==> src/rtl/ahb_split_ctrl.sv <==
// ahb_split_ctrl: slave-side AHB SPLIT controller for a shared, sometimes-busy
// resource. Unlocked transfers that hit a busy resource get a two-cycle SPLIT
// and the master is parked in a pending mask. Once the resource is free,
// pending masters are released one at a time, round-robin, with a
// one-cycle HSPLITx pulse. Illegal HMASTER values get a two-cycle ERROR.
// Locked transfers that hit a busy resource wait in place.
//
// Optional feature macro: AHB_SPLIT_TIMEOUT_EN
//   defined   -> a locked wait gives up after WAIT_MAX wait states with ERROR
//   undefined -> a locked wait holds until the resource is free (no counter)

// One master's pending bit and its release pulse. A set on the same cycle
// as a release wins: the bit stays pending and no pulse is produced.
module ahb_split_pend_cell (
  input  logic HCLK,
  input  logic HRESETn,
  input  logic set,
  input  logic rel,
  output logic pend,
  output logic pulse
);

  // pending bit and one-cycle release pulse
  always_ff @(posedge HCLK or negedge HRESETn) begin
    if (!HRESETn) begin
      pend  <= 1'b0;
      pulse <= 1'b0;
    end else begin
      pulse <= rel & ~set;
      if (set)      pend <= 1'b1;
      else if (rel) pend <= 1'b0;
    end
  end

endmodule

module ahb_split_ctrl #(
  parameter int NUM_MASTERS = 16,
  parameter int RELEASE_GAP = 2,
  parameter int WAIT_MAX    = 8
) (
  input  logic        HCLK,
  input  logic        HRESETn,
  input  logic        HSEL,
  input  logic [1:0]  HTRANS,
  input  logic        HREADY,
  input  logic [3:0]  HMASTER,
  input  logic        HMASTLOCK,
  input  logic        res_busy,
  output logic        HREADYOUT,
  output logic [1:0]  HRESP,
  output logic [15:0] HSPLITx,
  output logic [15:0] pending
);

  localparam logic [2:0] S_IDLE = 3'd0;
  localparam logic [2:0] S_SPL1 = 3'd1;
  localparam logic [2:0] S_SPL2 = 3'd2;
  localparam logic [2:0] S_WAIT = 3'd3;
  localparam logic [2:0] S_ERR1 = 3'd4;
  localparam logic [2:0] S_ERR2 = 3'd5;

  localparam logic [1:0] R_OKAY  = 2'b00;
  localparam logic [1:0] R_ERROR = 2'b01;
  localparam logic [1:0] R_SPLIT = 2'b11;

  localparam logic [4:0] NM    = 5'(NUM_MASTERS);
  localparam logic [3:0] NM_M1 = 4'(NUM_MASTERS - 1);
  localparam logic [3:0] GAP   = 4'(RELEASE_GAP);

  logic [2:0]  state, nxt;
  logic        accept, bad_mst, go_split;
  logic [15:0] set16, rel16;
  logic [3:0]  ptr, gap, sel;
  logic [4:0]  idx;
  logic        found, sched_en, fire;

  assign accept  = HSEL & HREADY & HTRANS[1];
  assign bad_mst = ({1'b0, HMASTER} >= NM);

`ifdef AHB_SPLIT_TIMEOUT_EN
  localparam logic [7:0] WMAX_M1 = 8'(WAIT_MAX - 1);
  logic [7:0] wcnt;

  // wait-state count for the current locked wait; cleared outside WAIT
  always_ff @(posedge HCLK or negedge HRESETn) begin
    if (!HRESETn)             wcnt <= '0;
    else if (state != S_WAIT) wcnt <= '0;
    else                      wcnt <= wcnt + 8'd1;
  end
`else
  localparam int unused_wait_max = WAIT_MAX;
`endif

  logic unused_ok;
  assign unused_ok = &{1'b0, HTRANS[0]};

  // response FSM: states with HREADYOUT=1 may take a new address phase
  always_comb begin
    nxt      = state;
    go_split = 1'b0;
    case (state)
      S_IDLE, S_SPL2, S_ERR2: begin
        nxt = S_IDLE;
        if (accept) begin
          if (bad_mst)        nxt = S_ERR1;
          else if (res_busy) begin
            if (HMASTLOCK)    nxt = S_WAIT;
            else begin
              nxt      = S_SPL1;
              go_split = 1'b1;
            end
          end
        end
      end
      S_SPL1: nxt = S_SPL2;
      S_ERR1: nxt = S_ERR2;
      S_WAIT: begin
        if (!res_busy)           nxt = S_IDLE;
`ifdef AHB_SPLIT_TIMEOUT_EN
        else if (wcnt == WMAX_M1) nxt = S_ERR1;
`endif
      end
      default: nxt = S_IDLE;
    endcase
  end

  // state register
  always_ff @(posedge HCLK or negedge HRESETn) begin
    if (!HRESETn) state <= S_IDLE;
    else          state <= nxt;
  end

  // data-phase response decoded from state so reset shows up immediately
  always_comb begin
    HREADYOUT = 1'b1;
    HRESP     = R_OKAY;
    case (state)
      S_SPL1: begin HREADYOUT = 1'b0; HRESP = R_SPLIT; end
      S_SPL2: begin HREADYOUT = 1'b1; HRESP = R_SPLIT; end
      S_WAIT: begin HREADYOUT = 1'b0; HRESP = R_OKAY;  end
      S_ERR1: begin HREADYOUT = 1'b0; HRESP = R_ERROR; end
      S_ERR2: begin HREADYOUT = 1'b1; HRESP = R_ERROR; end
      default: begin HREADYOUT = 1'b1; HRESP = R_OKAY; end
    endcase
  end

  // one-hot pending set for the master being split this cycle
  always_comb begin
    set16 = '0;
    for (int i = 0; i < NUM_MASTERS; i++)
      set16[i] = go_split && (HMASTER == 4'(i));
  end

  // round-robin search: first pending bit at or after ptr, wrapping at N-1
  always_comb begin
    found = 1'b0;
    sel   = ptr;
    idx   = '0;
    for (int i = 0; i < NUM_MASTERS; i++) begin
      idx = {1'b0, ptr} + 5'(i);
      if (idx >= NM) idx = idx - NM;
      if (!found && pending[idx[3:0]]) begin
        found = 1'b1;
        sel   = idx[3:0];
      end
    end
  end

  // no releases while the resource is busy, during a SPLIT response,
  // or while the inter-pulse gap is still running
  assign sched_en = ~res_busy & (|pending) & (gap == 4'd0) &
                    (state != S_SPL1) & (state != S_SPL2);
  assign fire     = sched_en & found & ~set16[sel];

  // one-hot release request to the selected master
  always_comb begin
    rel16 = '0;
    if (fire) rel16[sel] = 1'b1;
  end

  // release pointer and gap counter
  always_ff @(posedge HCLK or negedge HRESETn) begin
    if (!HRESETn) begin
      ptr <= '0;
      gap <= '0;
    end else if (fire) begin
      ptr <= (sel == NM_M1) ? 4'd0 : sel + 4'd1;
      gap <= GAP;
    end else if (gap != 4'd0) begin
      gap <= gap - 4'd1;
    end
  end

  // per-master pending/pulse cells; lanes above NUM_MASTERS are tied off
  for (genvar g = 0; g < 16; g++) begin : g_lane
    if (g < NUM_MASTERS) begin : g_on
      ahb_split_pend_cell u_cell (
        .HCLK   (HCLK),
        .HRESETn(HRESETn),
        .set    (set16[g]),
        .rel    (rel16[g]),
        .pend   (pending[g]),
        .pulse  (HSPLITx[g])
      );
    end else begin : g_off
      assign pending[g] = 1'b0;
      assign HSPLITx[g] = 1'b0;
    end
  end

endmodule
==> config.mk <==
export PLATFORM = asap7
export DESIGN_NAME = ahb_split_ctrl
export DESIGN_NICKNAME = d
export VERILOG_FILES = /design/src/rtl/ahb_split_ctrl.sv
export SDC_FILE = /design/constraint.sdc
export NUM_CORES = 1
export LEC_CHECK = 0
export ABC_AREA = 1
export BUFFER_PORTS_ARGS = -buffer_cell BUFx3_ASAP7_75t_R
export CAP_MARGIN = 15
export CORE_MARGIN = 1
export CORE_UTILIZATION = 48
export CORNER = WC
export CTS_BUF_LIST = BUFx4_ASAP7_75t_R
export DETAILED_ROUTE_END_ITERATION = 7
export PLACE_DENSITY_LB_ADDON = 0.1
export SLEW_MARGIN = 40
export SYNTH_ARGS = -nofsm -noshare
export SYNTH_HDL_FRONTEND = slang
export SYNTH_HIERARCHICAL = 1
export SYNTH_MINIMUM_KEEP_SIZE = 0
export SYNTH_SLANG_ARGS = --single-unit
==> constraint.sdc <==
# times in ps, capacitances in fF
create_clock -name HCLK -period 1236 [get_ports HCLK]
set_input_delay 247.2 -clock HCLK [delete_from_list [all_inputs] [get_ports HCLK]]
set_output_delay 247.2 -clock HCLK [all_outputs]
set_load 2 [all_outputs]
==> summary.md, run 1 <==
| Metric | Value |
|---|---|
| Crit-path max FO | 29 |
| Height of the die | 14.4 µm |
| Worst Hold Class | reg -> reg |
| Initial Util | 49.1% |
| CP top delay family | simple AND/OR/NAND/NOR gates |
| Worst Hold Depth | 1 |
| Max Cap Viol | 0 |
| Worst path cell trace | BUFx5, XNOR2x2, OAI21x1, INVx1, AOI21x1, NOR2x1, OAI21x1, NAND2x1, INVx1, NAND3x2, NOR3x2, NAND3x2, NOR3x2, NAND3x2, NOR2x2, NAND3x2, NOR2x1, AOI21x1, INVx2, OR2x2, NOR2x1, AND2x4 |
| Synth cell types | 38 |
| I/O pin count | 47 |
| Cell area after synthesis | 73.5 µm² |
| Root cell of the clock tree | BUFx4 |
| Flops & latches, synth | 43 |
| Initial drt markers | 75 |
| Reg2reg end | g_lane[10].g_on.u_cell/pulse |
| Crit start category | flop |
| Post-route ant nets | 0 |
| DIE AREA | 206 µm² |
| DRT Pass-1 Iters | 3 |
| Synth warn | 48 |
| Vias per inst | roughly 6.5 |
| Ant. Diodes | 0 |
| WP buf/inv | 4 |
| R2R setup slack | between 100 and 150 ps |
| Worst hold start | g_lane[15].g_on.u_cell/pend |
| Post_cts resized | 0 |
| Synth Instances | 638 |
| Final wirelength | 1500 µm |
| Tightest Pin Transition | 173 ps |
| Chip width | 14.4 µm |
| Kind of critical path | reg -> reg |
| Layer with the highest usage | M3 |
| RSZ-0062 raised after global routing | false |
| PortBufs | 45 |
| Max_slew headroom | a little under half |
| Area of the multi-input gates | 48.8 µm² |
| Status | finished clean |
| Layout area overhead | 9.77% |
| Placer Congestion | 0.578 |
| CTS Sinks | between 40 and 50 |
| Fin crit period | 1133 ps |
| First-pass GRT wire length | 2440 µm |
| M4 usage in global routing | 1.26% |
| GRT Residual Overflow | 0 |
| M3 usage | roughly a fifth |
| Worst R2R Path Depth | 22 |
| Clock Skew | ~5.2 ps |
| Vias in the first global route | between 4000 and 5000 |
| Slowest CP cell | XNOR2x2 |
| Achievable Freq | around 880 MHz |
| CP dominant cell by count | NAND3x2 |
| Max clock buf depth | 2 |
| DRC viols | 0 |
| Clock transition at path regs | about 35 ps |
| Vias post-DR | slightly above 5000 |
| Cell taking the most area after synthesis | DFFASRHQNx1 |
| CTS buffer count | 5 |
| Htree depth | 2 |
| Top cells by area, synth | DFFASRHQNx1 22%, OAI21x1 12%, NOR2x1 10%, AOI21x1 8.1%, NAND2x1 6.9% |
| Routed length per placed instance | 1.88 µm |
| CP max stage delay | ~120 ps |
| Fillers | 855 |
| Num rows | 45 |
| Setup TNS | 0 ps |
| Mapped Avg Cell Area | 0.115 µm² |
| Seq/Total Area, Yosys | 22.2% |
| WP data required | 1289 ps |
| Tcrit/Tclk final | 91.6% |
| Nets | slightly above 700 |
| CORE AREA | about 150 µm² |
| Hold Path End | g_lane[15].g_on.u_cell/pend |
| Arr. time, crit path | 1186 ps |
| Post-synth top area share | 22.2% |
| Overall Global Routing Usage | a little under a tenth |
| Hold Buf Count CTS | 0 |
| Worst skew pair latency | 81 ps |
| Setup crit end kind | flop |
| Worst reg2reg path startpoint | ptr[0] |
| TritonCTS clock tree | built |
| Ratio of cells with drive above 1 in the final layout | 24.5% |
| Post-CTS Setup Bufs | 0 |
| M2 Usage GRT | 20.2% |
| Dpl hpwl | 1270 µm |
| Final slew viol count | 0 |
| Register area | 16.3 µm² |
| Pin count of the biggest net entering global routing | 30 |
| Final setup fails | 0 |
| Hold Fails Final Rpt | 0 |
per-stage QoR:
step / area [µm²] / instances / util, % / hold WS (ps) / setup slack (ps)
6_report: 80.6 / 795 / 53.9 / 80.7 / 103
4_1_cts: 80.6 / 795 / 53.9 / 81.9 / 103
3_3_place_gp: 79.7 / 787 / 53.3 / 81.4 / 118
3_5_place_dp: 80.0 / 789 / 53.5 / 82.3 / 111
5_1_grt: 80.6 / 795 / 53.9 / 84.1 / 49.5
2_1_floorplan: 74.6 / 664 / - / 78.8 / 274
how the worst max path moves through the flow:
| stage | cells past startpoint | to | start | slack (ps) |
|---|---|---|---|---|
| 3_3_place_gp | 22 | g_lane[14].g_on.u_cell/pulse | ptr[0] | 118 |
| 3_5_place_dp | 22 | g_lane[14].g_on.u_cell/pulse | ptr[0] | 111 |
| 5_1_grt | 22 | g_lane[10].g_on.u_cell/pulse | ptr[0] | 50 |
| 4_1_cts | 22 | g_lane[14].g_on.u_cell/pulse | ptr[0] | 103 |
| 6_report | 22 | g_lane[10].g_on.u_cell/pulse | ptr[0] | 103 |
| 2_1_floorplan | 21 | g_lane[11].g_on.u_cell/pulse | ptr[2] | 274 |
sequential cells by signal, indices dropped and copies added (netlist names):
| register | count |
|---|---|
| g_lane.g_on.u_cell/pulse | 16 |
| g_lane.g_on.u_cell/pend | 16 |
| gap | 4 |
| state | 3 |
| ptr | 4 |
cells by family (layout without fill, tap and decap cells):
family / after synthesis / count (layout) / synth area share, %
flops: 43 / 43 / 22.2
xor+xnor: 12 / 12 / 2.62
buf+inv: 135 / 176 / 10.4
other cells: 17 / 43 / 1.01
simple gates: 266 / 266 / 38.6
compound gates: 165 / 165 / 25.2
cells in the mapped netlist:
master,n
NAND2x1,58
XNOR2x2,2
AND2x2,21
BUFx12f,1
OAI22x1,2
BUFx5,1
OAI21x1,73
NAND3x2,6
OR4x1,1
NAND3x1,12
TIEHIx1,17
OA211x2,1
OR2x2,6
BUFx2,7
INVx3,1
NAND2x2,2
OA21x2,14
INVx1,92
AND4x1,3
NOR2x2,4
AND3x1,32
AND5x1,1
AOI21x1,51
XOR2x2,10
INVx2,21
BUFx6f,5
NOR3x1,8
NOR2x1,85
BUFx4f,2
DFFASRHQNx1,43
AO21x2,1
BUFx3,4
OR3x1,6
AOI22x1,2
INVx4,1
AO21x1,21
NOR3x2,5
AND2x4,16
routing by layer:
metal,wire length [µm],up-vias
M4,88,36
M7,0,-
M6,0,0
M3,812,207
M5,31,0
M2,565,2856
M1,-,2092
placed cells by master (no fill, tap or decap), types with 8 or more instances in the layout:
cell type,synthesis,routed
DFFASRHQNx1,43,43
NOR2x1,85,85
TIEHIx1,17,43
AND3x1,32,32
AND2x4,16,16
BUFx3,4,47
OAI21x1,73,73
OA21x2,14,14
AOI21x1,51,51
INVx2,21,22
INVx1,92,91
NAND2x1,58,58
AO21x1,21,21
NOR3x1,8,8
XOR2x2,10,10
NAND3x1,12,12
AND2x2,21,21
layout make-up:
cell class,instances,share of cell area [%]
multi-input cells,443,60.5
flip-flops and latches,43,20.2
inverters,115,6.73
repair buffers,55,6.18
well taps,90,3.25
tie cells,43,2.33
clock buffers,6,0.759
Power of run 1 is not shown: default switching activity piles up to over one toggle a cycle in this logic, so the estimate is an artifact.
==> run 2: changes to the inputs <==
==> constraint.sdc (replaced) <==
# times in ps, capacitances in fF
create_clock -name HCLK -period 1415 [get_ports HCLK]
set_input_delay 283 -clock HCLK [delete_from_list [all_inputs] [get_ports HCLK]]
set_output_delay 283 -clock HCLK [all_outputs]
set_load 2 [all_outputs]
==> summary.md, run 2 (same netlist as run 1, synthesis figures left out) <==
| Metric | Value |
|---|---|
| Status | finished clean |
| Hold Path End | g_lane[5].g_on.u_cell/pend |
| Worst hold start | g_lane[5].g_on.u_cell/pend |
| Commonest non-fill, non-tap cell in the layout | INVx1 |
| Clock transition at path regs | 37 ps (+2 ps) |
| Num rows | 45 (unchanged) |
| Crit start category | flop |
| PortBufs | 45 (unchanged) |
| Worst reg2reg path startpoint | ptr[2] |
| Worst Hold Depth | 1 (unchanged) |
| Worst path cell trace | BUFx2, NOR2x2, INVx2, OAI21x1, BUFx3, BUFx3, INVx4, AND3x1, NOR2x1, NAND2x1, OAI21x1, INVx2, NOR3x2, NAND3x2, NOR3x2, NAND3x2, NOR2x2, NAND3x2, NOR2x1, AOI21x1, INVx2, OR2x2, NOR2x1, AND2x4 |
| Nets | 717 (-0.14%) |
| Max clock buf depth | 2 (unchanged) |
| Worst Hold Class | reg -> reg |
| Post_cts resized | 0 (unchanged) |
| Setup TNS | 0 ps (unchanged) |
| Layout area overhead | 9.81% (about the same) |
| Achievable Freq | 859 MHz (-2.8%) |
| R2R setup slack | 250 ps (+147 ps) |
| WP buf/inv | 7 (+3) |
| Slowest CP cell | DFFASRHQNx1 |
| DRC viols | 0 (unchanged) |
| Height of the die | 14.4 µm (unchanged) |
| CORE AREA | 150 µm² (unchanged) |
| Final wirelength | 1520 µm (+1.3%) |
| Post-CTS Setup Bufs | 0 (unchanged) |
| Placer Congestion | 0.574 (-0.74%) |
| Ratio of cells with drive above 1 in the final layout | 24.6% (+0.11 points) |
| GRT Residual Overflow | 0 (unchanged) |
| Kind of critical path | reg -> reg |
| Initial drt markers | 102 (+36%) |
| CTS Sinks | 43 (unchanged) |
| Vias per inst | 6.60 (+1.0%) |
| Ant. Diodes | 0 (unchanged) |
| Commonest non-fill, non-tap cells in the layout | 91 x INVx1, 85 x NOR2x1, 73 x OAI21x1 |
| Chip width | 14.4 µm (unchanged) |
| Final slew viol count | 0 (unchanged) |
| Fillers | 871 (+1.9%) |
| Reg2reg end | g_lane[10].g_on.u_cell/pulse |
| Routed length per placed instance | 1.90 µm (+1.1%) |
| Biggest regs | g_lane.g_on.u_cell/pend x16, g_lane.g_on.u_cell/pulse x16 |
| Clock Skew | 5.67 ps (+0.431 ps) |
| Final setup fails | 0 (unchanged) |
| Arr. time, crit path | 1218 ps (+32 ps) |
| Hold Buf Count CTS | 0 (unchanged) |
| Max_slew headroom | 45.2% (-0.85 points) |
| CP top delay family | simple AND/OR/NAND/NOR gates |
| CP max stage delay | 152 ps (+28 ps) |
| Initial Util | 49.1% (unchanged) |
| Crit-path max FO | 8 (-72%) |
| Htree depth | 2 (unchanged) |
| Pin count of the biggest net entering global routing | 30 (unchanged) |
| Worst skew pair latency | 82 ps (+2 ps) |
| Tightest Pin Transition | 175 ps (+2.73 ps) |
| Vias post-DR | 5251 (+1.2%) |
| Register area | 16.3 µm² (unchanged) |
| I/O pin count | 47 (unchanged) |
| WP data required | 1468 ps (+179 ps) |
| Setup crit end kind | flop |
| DRT Pass-1 Iters | 4 (+1) |
| Dpl hpwl | 1280 µm (+0.52%) |
| First-pass GRT wire length | 2480 µm (+1.6%) |
| CTS buffer count | 5 (unchanged) |
| Vias in the first global route | 5091 (+3.7%) |
| Crit path from | ptr[2] |
| RSZ-0062 raised after global routing | false |
| Overall Global Routing Usage | 9.19% (+0.078 points) |
| Max Cap Viol | 0 (unchanged) |
| TritonCTS clock tree | built |
| Worst R2R Path Depth | 24 (+9.1%) |
| Root cell of the clock tree | BUFx4 |
| Area of the multi-input gates | 48.8 µm² (unchanged) |
| Post-route ant nets | 0 (unchanged) |
| Tcrit/Tclk final | 82.3% (-9.3 points) |
| Fin crit period | 1165 ps (+32.1 ps) |
| Hold Fails Final Rpt | 0 (unchanged) |
| DIE AREA | 206 µm² (unchanged) |
run 2: layout make-up:
type | count | share of cell area [%]
clock inverters | 2 | 0.145
well taps | 90 | 3.25
multi-input cells | 443 | 60.5
flip-flops and latches | 43 | 20.2
clock buffers | 6 | 0.759
inverters | 115 | 6.72
tie cells | 43 | 2.33
repair buffers | 54 | 6.07
run 2: layer usage:
| metal | GRT usage (%) | wire, µm | up-vias |
|---|---|---|---|
| M1 | - | - | 2092 |
| M2 | 20.1 | 581 | 2924 |
| M3 | 20.5 | 813 | 199 |
| M4 | 1.50 | 84 | 36 |
| M5 | 2.10 | 37 | 0 |
| M6 | 0 | 0 | 0 |
| M7 | 0 | 0 | - |
run 2: worst max-delay path by stage:
stage	endpoint	slack, ps	cells after the start
after floorplan	g_lane[11].g_on.u_cell/pulse	453	21
after global placement	g_lane[10].g_on.u_cell/pulse	280	22
after global routing	g_lane[14].g_on.u_cell/pulse	197	24
after CTS	g_lane[14].g_on.u_cell/pulse	250	24
final	g_lane[10].g_on.u_cell/pulse	250	24
after detailed placement	g_lane[14].g_on.u_cell/pulse	259	24
run 2: per-stage QoR:
| stage | setup slack (ps) | std cells | utilization [%] | hold slack [ps] | cell area (µm²) |
|---|---|---|---|---|---|
| detailed placement | 259 | 788 | 53.4 | 82.4 | 79.9 |
| global placement | 280 | 784 | 53.0 | 81.6 | 79.3 |
| finish | 250 | 796 | 53.9 | 81.0 | 80.7 |
| CTS | 250 | 796 | 53.9 | 81.7 | 80.7 |
| global route | 197 | 796 | 53.9 | 84.0 | 80.7 |
| floorplan | 453 | 664 | - | 78.8 | 74.6 |
Power of run 2 is left out for the same reason.
==> run 3: changes to the inputs <==
--- a/config.mk
+++ b/config.mk
@@ -5,7 +5,7 @@
 export SDC_FILE = /design/constraint.sdc
 export NUM_CORES = 1
 export LEC_CHECK = 0
-export ABC_AREA = 1
+export ABC_AREA = 0
 export BUFFER_PORTS_ARGS = -buffer_cell BUFx3_ASAP7_75t_R
 export CAP_MARGIN = 15
 export CORE_MARGIN = 1
==> constraint.sdc (replaced) <==
# times in ps, capacitances in fF
create_clock -name HCLK -period 1200 [get_ports HCLK]
set_input_delay 240 -clock HCLK [delete_from_list [all_inputs] [get_ports HCLK]]
set_output_delay 240 -clock HCLK [all_outputs]
set_load 2 [all_outputs]
==> summary.md, run 3 <==
| Metric | Value |
|---|---|
| CTS buffer count | 5 (unchanged) |
| Commonest non-fill, non-tap cells in the layout | 65 x INVx1, 57 x AND2x2, 49 x OA211x2 |
| CORE AREA | 157 µm² (+4.9%) |
| Hold Fails Final Rpt | 0 (unchanged) |
| Worst skew pair latency | 83 ps (about the same) |
| CP max stage delay | 147 ps (-5 ps) |
| Most used DFF post-synth | DFFASRHQNx1 |
| Synth cell types | 46 (+21%) |
| Pin count of the biggest net entering global routing | 79 (+160%) |
| Htree depth | 2 (unchanged) |
| Crit start category | flop |
| Top cells by area, synth | DFFASRHQNx1 21%, OA211x2 7.4%, AND2x2 6.5%, NAND2x1 5.2%, AND3x1 4.8% |
| Max Cap Viol | 0 (unchanged) |
| Ys async rst share | 100% (unchanged) |
| Root cell of the clock tree | BUFx4 |
| Worst path cell trace | BUFx2, BUFx6f, BUFx6f, OR3x1, XNOR2x1, OR4x1, NAND2x2, AOI211x1, AND5x2, AND5x1, AO221x1, OR3x1, OA33x2, OA21x2, INVx2, AND3x1, AND2x4 |
| Num rows | 46 (+2.2%) |
| Cell with the most instances after synthesis | INVx1 |
| Ratio of cells with drive above 1 in the final layout | 40.3% (+16 points) |
| Kind of critical path | reg -> reg |
| Synth Instances | 649 (+1.7%) |
| Fin cells | 802 (+0.75%) |
| Placer Congestion | 0.634 (+10%) |
| First-pass GRT wire length | 2850 µm (+15%) |
| Final wirelength | 1850 µm (+22%) |
| Post-route ant nets | 0 (unchanged) |
| Status | finished clean |
| Biggest regs | g_lane.g_on.u_cell/pend x16, g_lane.g_on.u_cell/pulse x16 |
| Max clock buf depth | 2 (unchanged) |
| Hold Buf Count CTS | 0 (unchanged) |
| DR WL M3 | 964 µm (+19%) |
| Chip width | 14.7 µm (+2.1%) |
| Height of the die | 14.7 µm (+2.1%) |
| Seq/Total Area, Yosys | 21.1% (-1.0 points) |
| TritonCTS clock tree | built |
| Max_slew headroom | 41.6% (-3.6 points) |
| Post-synth top cells | 66 x INVx1, 57 x AND2x2, 49 x OA211x2 |
| Clock transition at path regs | 39 ps (+2 ps) |
| WP data required | 1253 ps (-216 ps) |
| Vias per inst | 7.76 (+18%) |
| Layout area overhead | 9.40% |
| Initial Util | 49.1% (about the same) |
| Clock Skew | 6.85 ps (+1.18 ps) |
| Mapped Avg Cell Area | 0.119 µm² (+3.2%) |
| Cell taking the most area after synthesis | DFFASRHQNx1 |
| Final slew viol count | 0 (unchanged) |
| Slowest CP cell | DFFASRHQNx1 |
| DIE AREA | 215 µm² (+4.2%) |
| Tcrit/Tclk final | 89.5% (+7.2 points) |
| I/O pin count | 47 (unchanged) |
| Fin crit period | 1074 ps (-90.5 ps) |
| Post-synth top area share | 21.1% (-1.0 points) |
| Worst Hold Class | reg -> reg |
| Nets | 721 (+0.56%) |
| GRT Residual Overflow | 0 (unchanged) |
| DRT Pass-1 Iters | 4 (unchanged) |
| PortBufs | 45 (unchanged) |
| CTS Sinks | 43 (unchanged) |
| CP top delay family | simple AND/OR/NAND/NOR gates |
| Flops & latches, synth | 43 (unchanged) |
| Setup TNS | 0 ps (unchanged) |
| Arr. time, crit path | 1127 ps (-91 ps) |
| Commonest non-fill, non-tap cell in the layout | INVx1 |
| RSZ-0062 raised after global routing | false |
| Post-CTS Setup Bufs | 0 (unchanged) |
| DRC viols | 0 (unchanged) |
| Post_cts resized | 0 (unchanged) |
| Cell area after synthesis | 77.1 µm² (+4.9%) |
| Ant. Diodes | 0 (unchanged) |
| Routed length per placed instance | 2.31 µm (+21%) |
| Overall Global Routing Usage | 10.4% (+1.2 points) |
| DP Cell Count | 788 (unchanged) |
| Crit-path max FO | 15 (+7) |
| M4 wire length | 150 µm (+79%) |
| WP buf/inv | 4 (-3) |
| Synth warn | 48 (unchanged) |
| Final setup fails | 0 (unchanged) |
| Initial drt markers | 125 (+23%) |
| Tightest Pin Transition | 187 ps (+11.4 ps) |
| Setup crit end kind | flop |
| Vias post-DR | 6222 (+18%) |
| Vias in the first global route | 5608 (+10%) |
| Wire length on M2 | 703 µm (+21%) |
| Achievable Freq | 931 MHz (+8.4%) |
| Final Core Density | 53.7% (-0.18 points) |
| Dpl hpwl | 1470 µm (+15%) |
run 3: layout make-up:
cell class              count  area [µm²]
clock inverters             2       0.146
multi-input cells         473        53.1
fillers                   915        72.6
flip-flops and latches     43        16.3
clock buffers               6       0.612
repair buffers             59        5.61
inverters                  84        3.95
tie cells                  43        1.88
well taps                  92        2.68
run 3: kinds of logic after synthesis:
| logic type | synth area share [%] |
|---|---|
| buffers and inverters | 8.95 |
| AOI/OAI and AO/OA | 30.3 |
| xor gates and xnor gates | 4.39 |
| DFF | 21.1 |
| other | 0.965 |
| and+or+nand+nor | 34.3 |
run 3: metal layers:
metal | global-route usage, % | share of wire (%) | up-vias
M7 | 0 | 0 | -
M6 | 0 | 0 | 0
M2 | 23.9 | 38 | 3451
M4 | 1.58 | 8.1 | 38
M1 | - | - | 2373
M3 | 22.5 | 52 | 360
M5 | 2.17 | 1.9 | 0
run 3: final timing paths:
| kind | from | to | slack (ps) | depth (start not counted) |
|---|---|---|---|---|
| min in group asynchronous | HRESETn | state[1] | 149 | 1 |
| worst min register to register | g_lane[9].g_on.u_cell/pend | g_lane[9].g_on.u_cell/pend | 81 | 1 |
| worst min-delay path | g_lane[9].g_on.u_cell/pend | g_lane[9].g_on.u_cell/pend | 81 | 1 |
| max in group asynchronous | HRESETn | g_lane[6].g_on.u_cell/pulse | 963 | 2 |
| worst max register to register | ptr[0] | g_lane[0].g_on.u_cell/pulse | 126 | 17 |
| worst max-delay path | ptr[0] | g_lane[0].g_on.u_cell/pulse | 126 | 17 |
run 3: per-stage QoR:
step	setup slack (ps)	hold WS, ps	area [µm²]
4_1_cts	121	81.4	83.6
5_1_grt	102	84.3	84.3
6_report	126	80.7	84.3
3_5_place_dp	134	82.1	82.8
3_3_place_gp	141	81.4	82.4
2_1_floorplan	285	78.9	78.2
Power of run 3 is left out for the same reason.
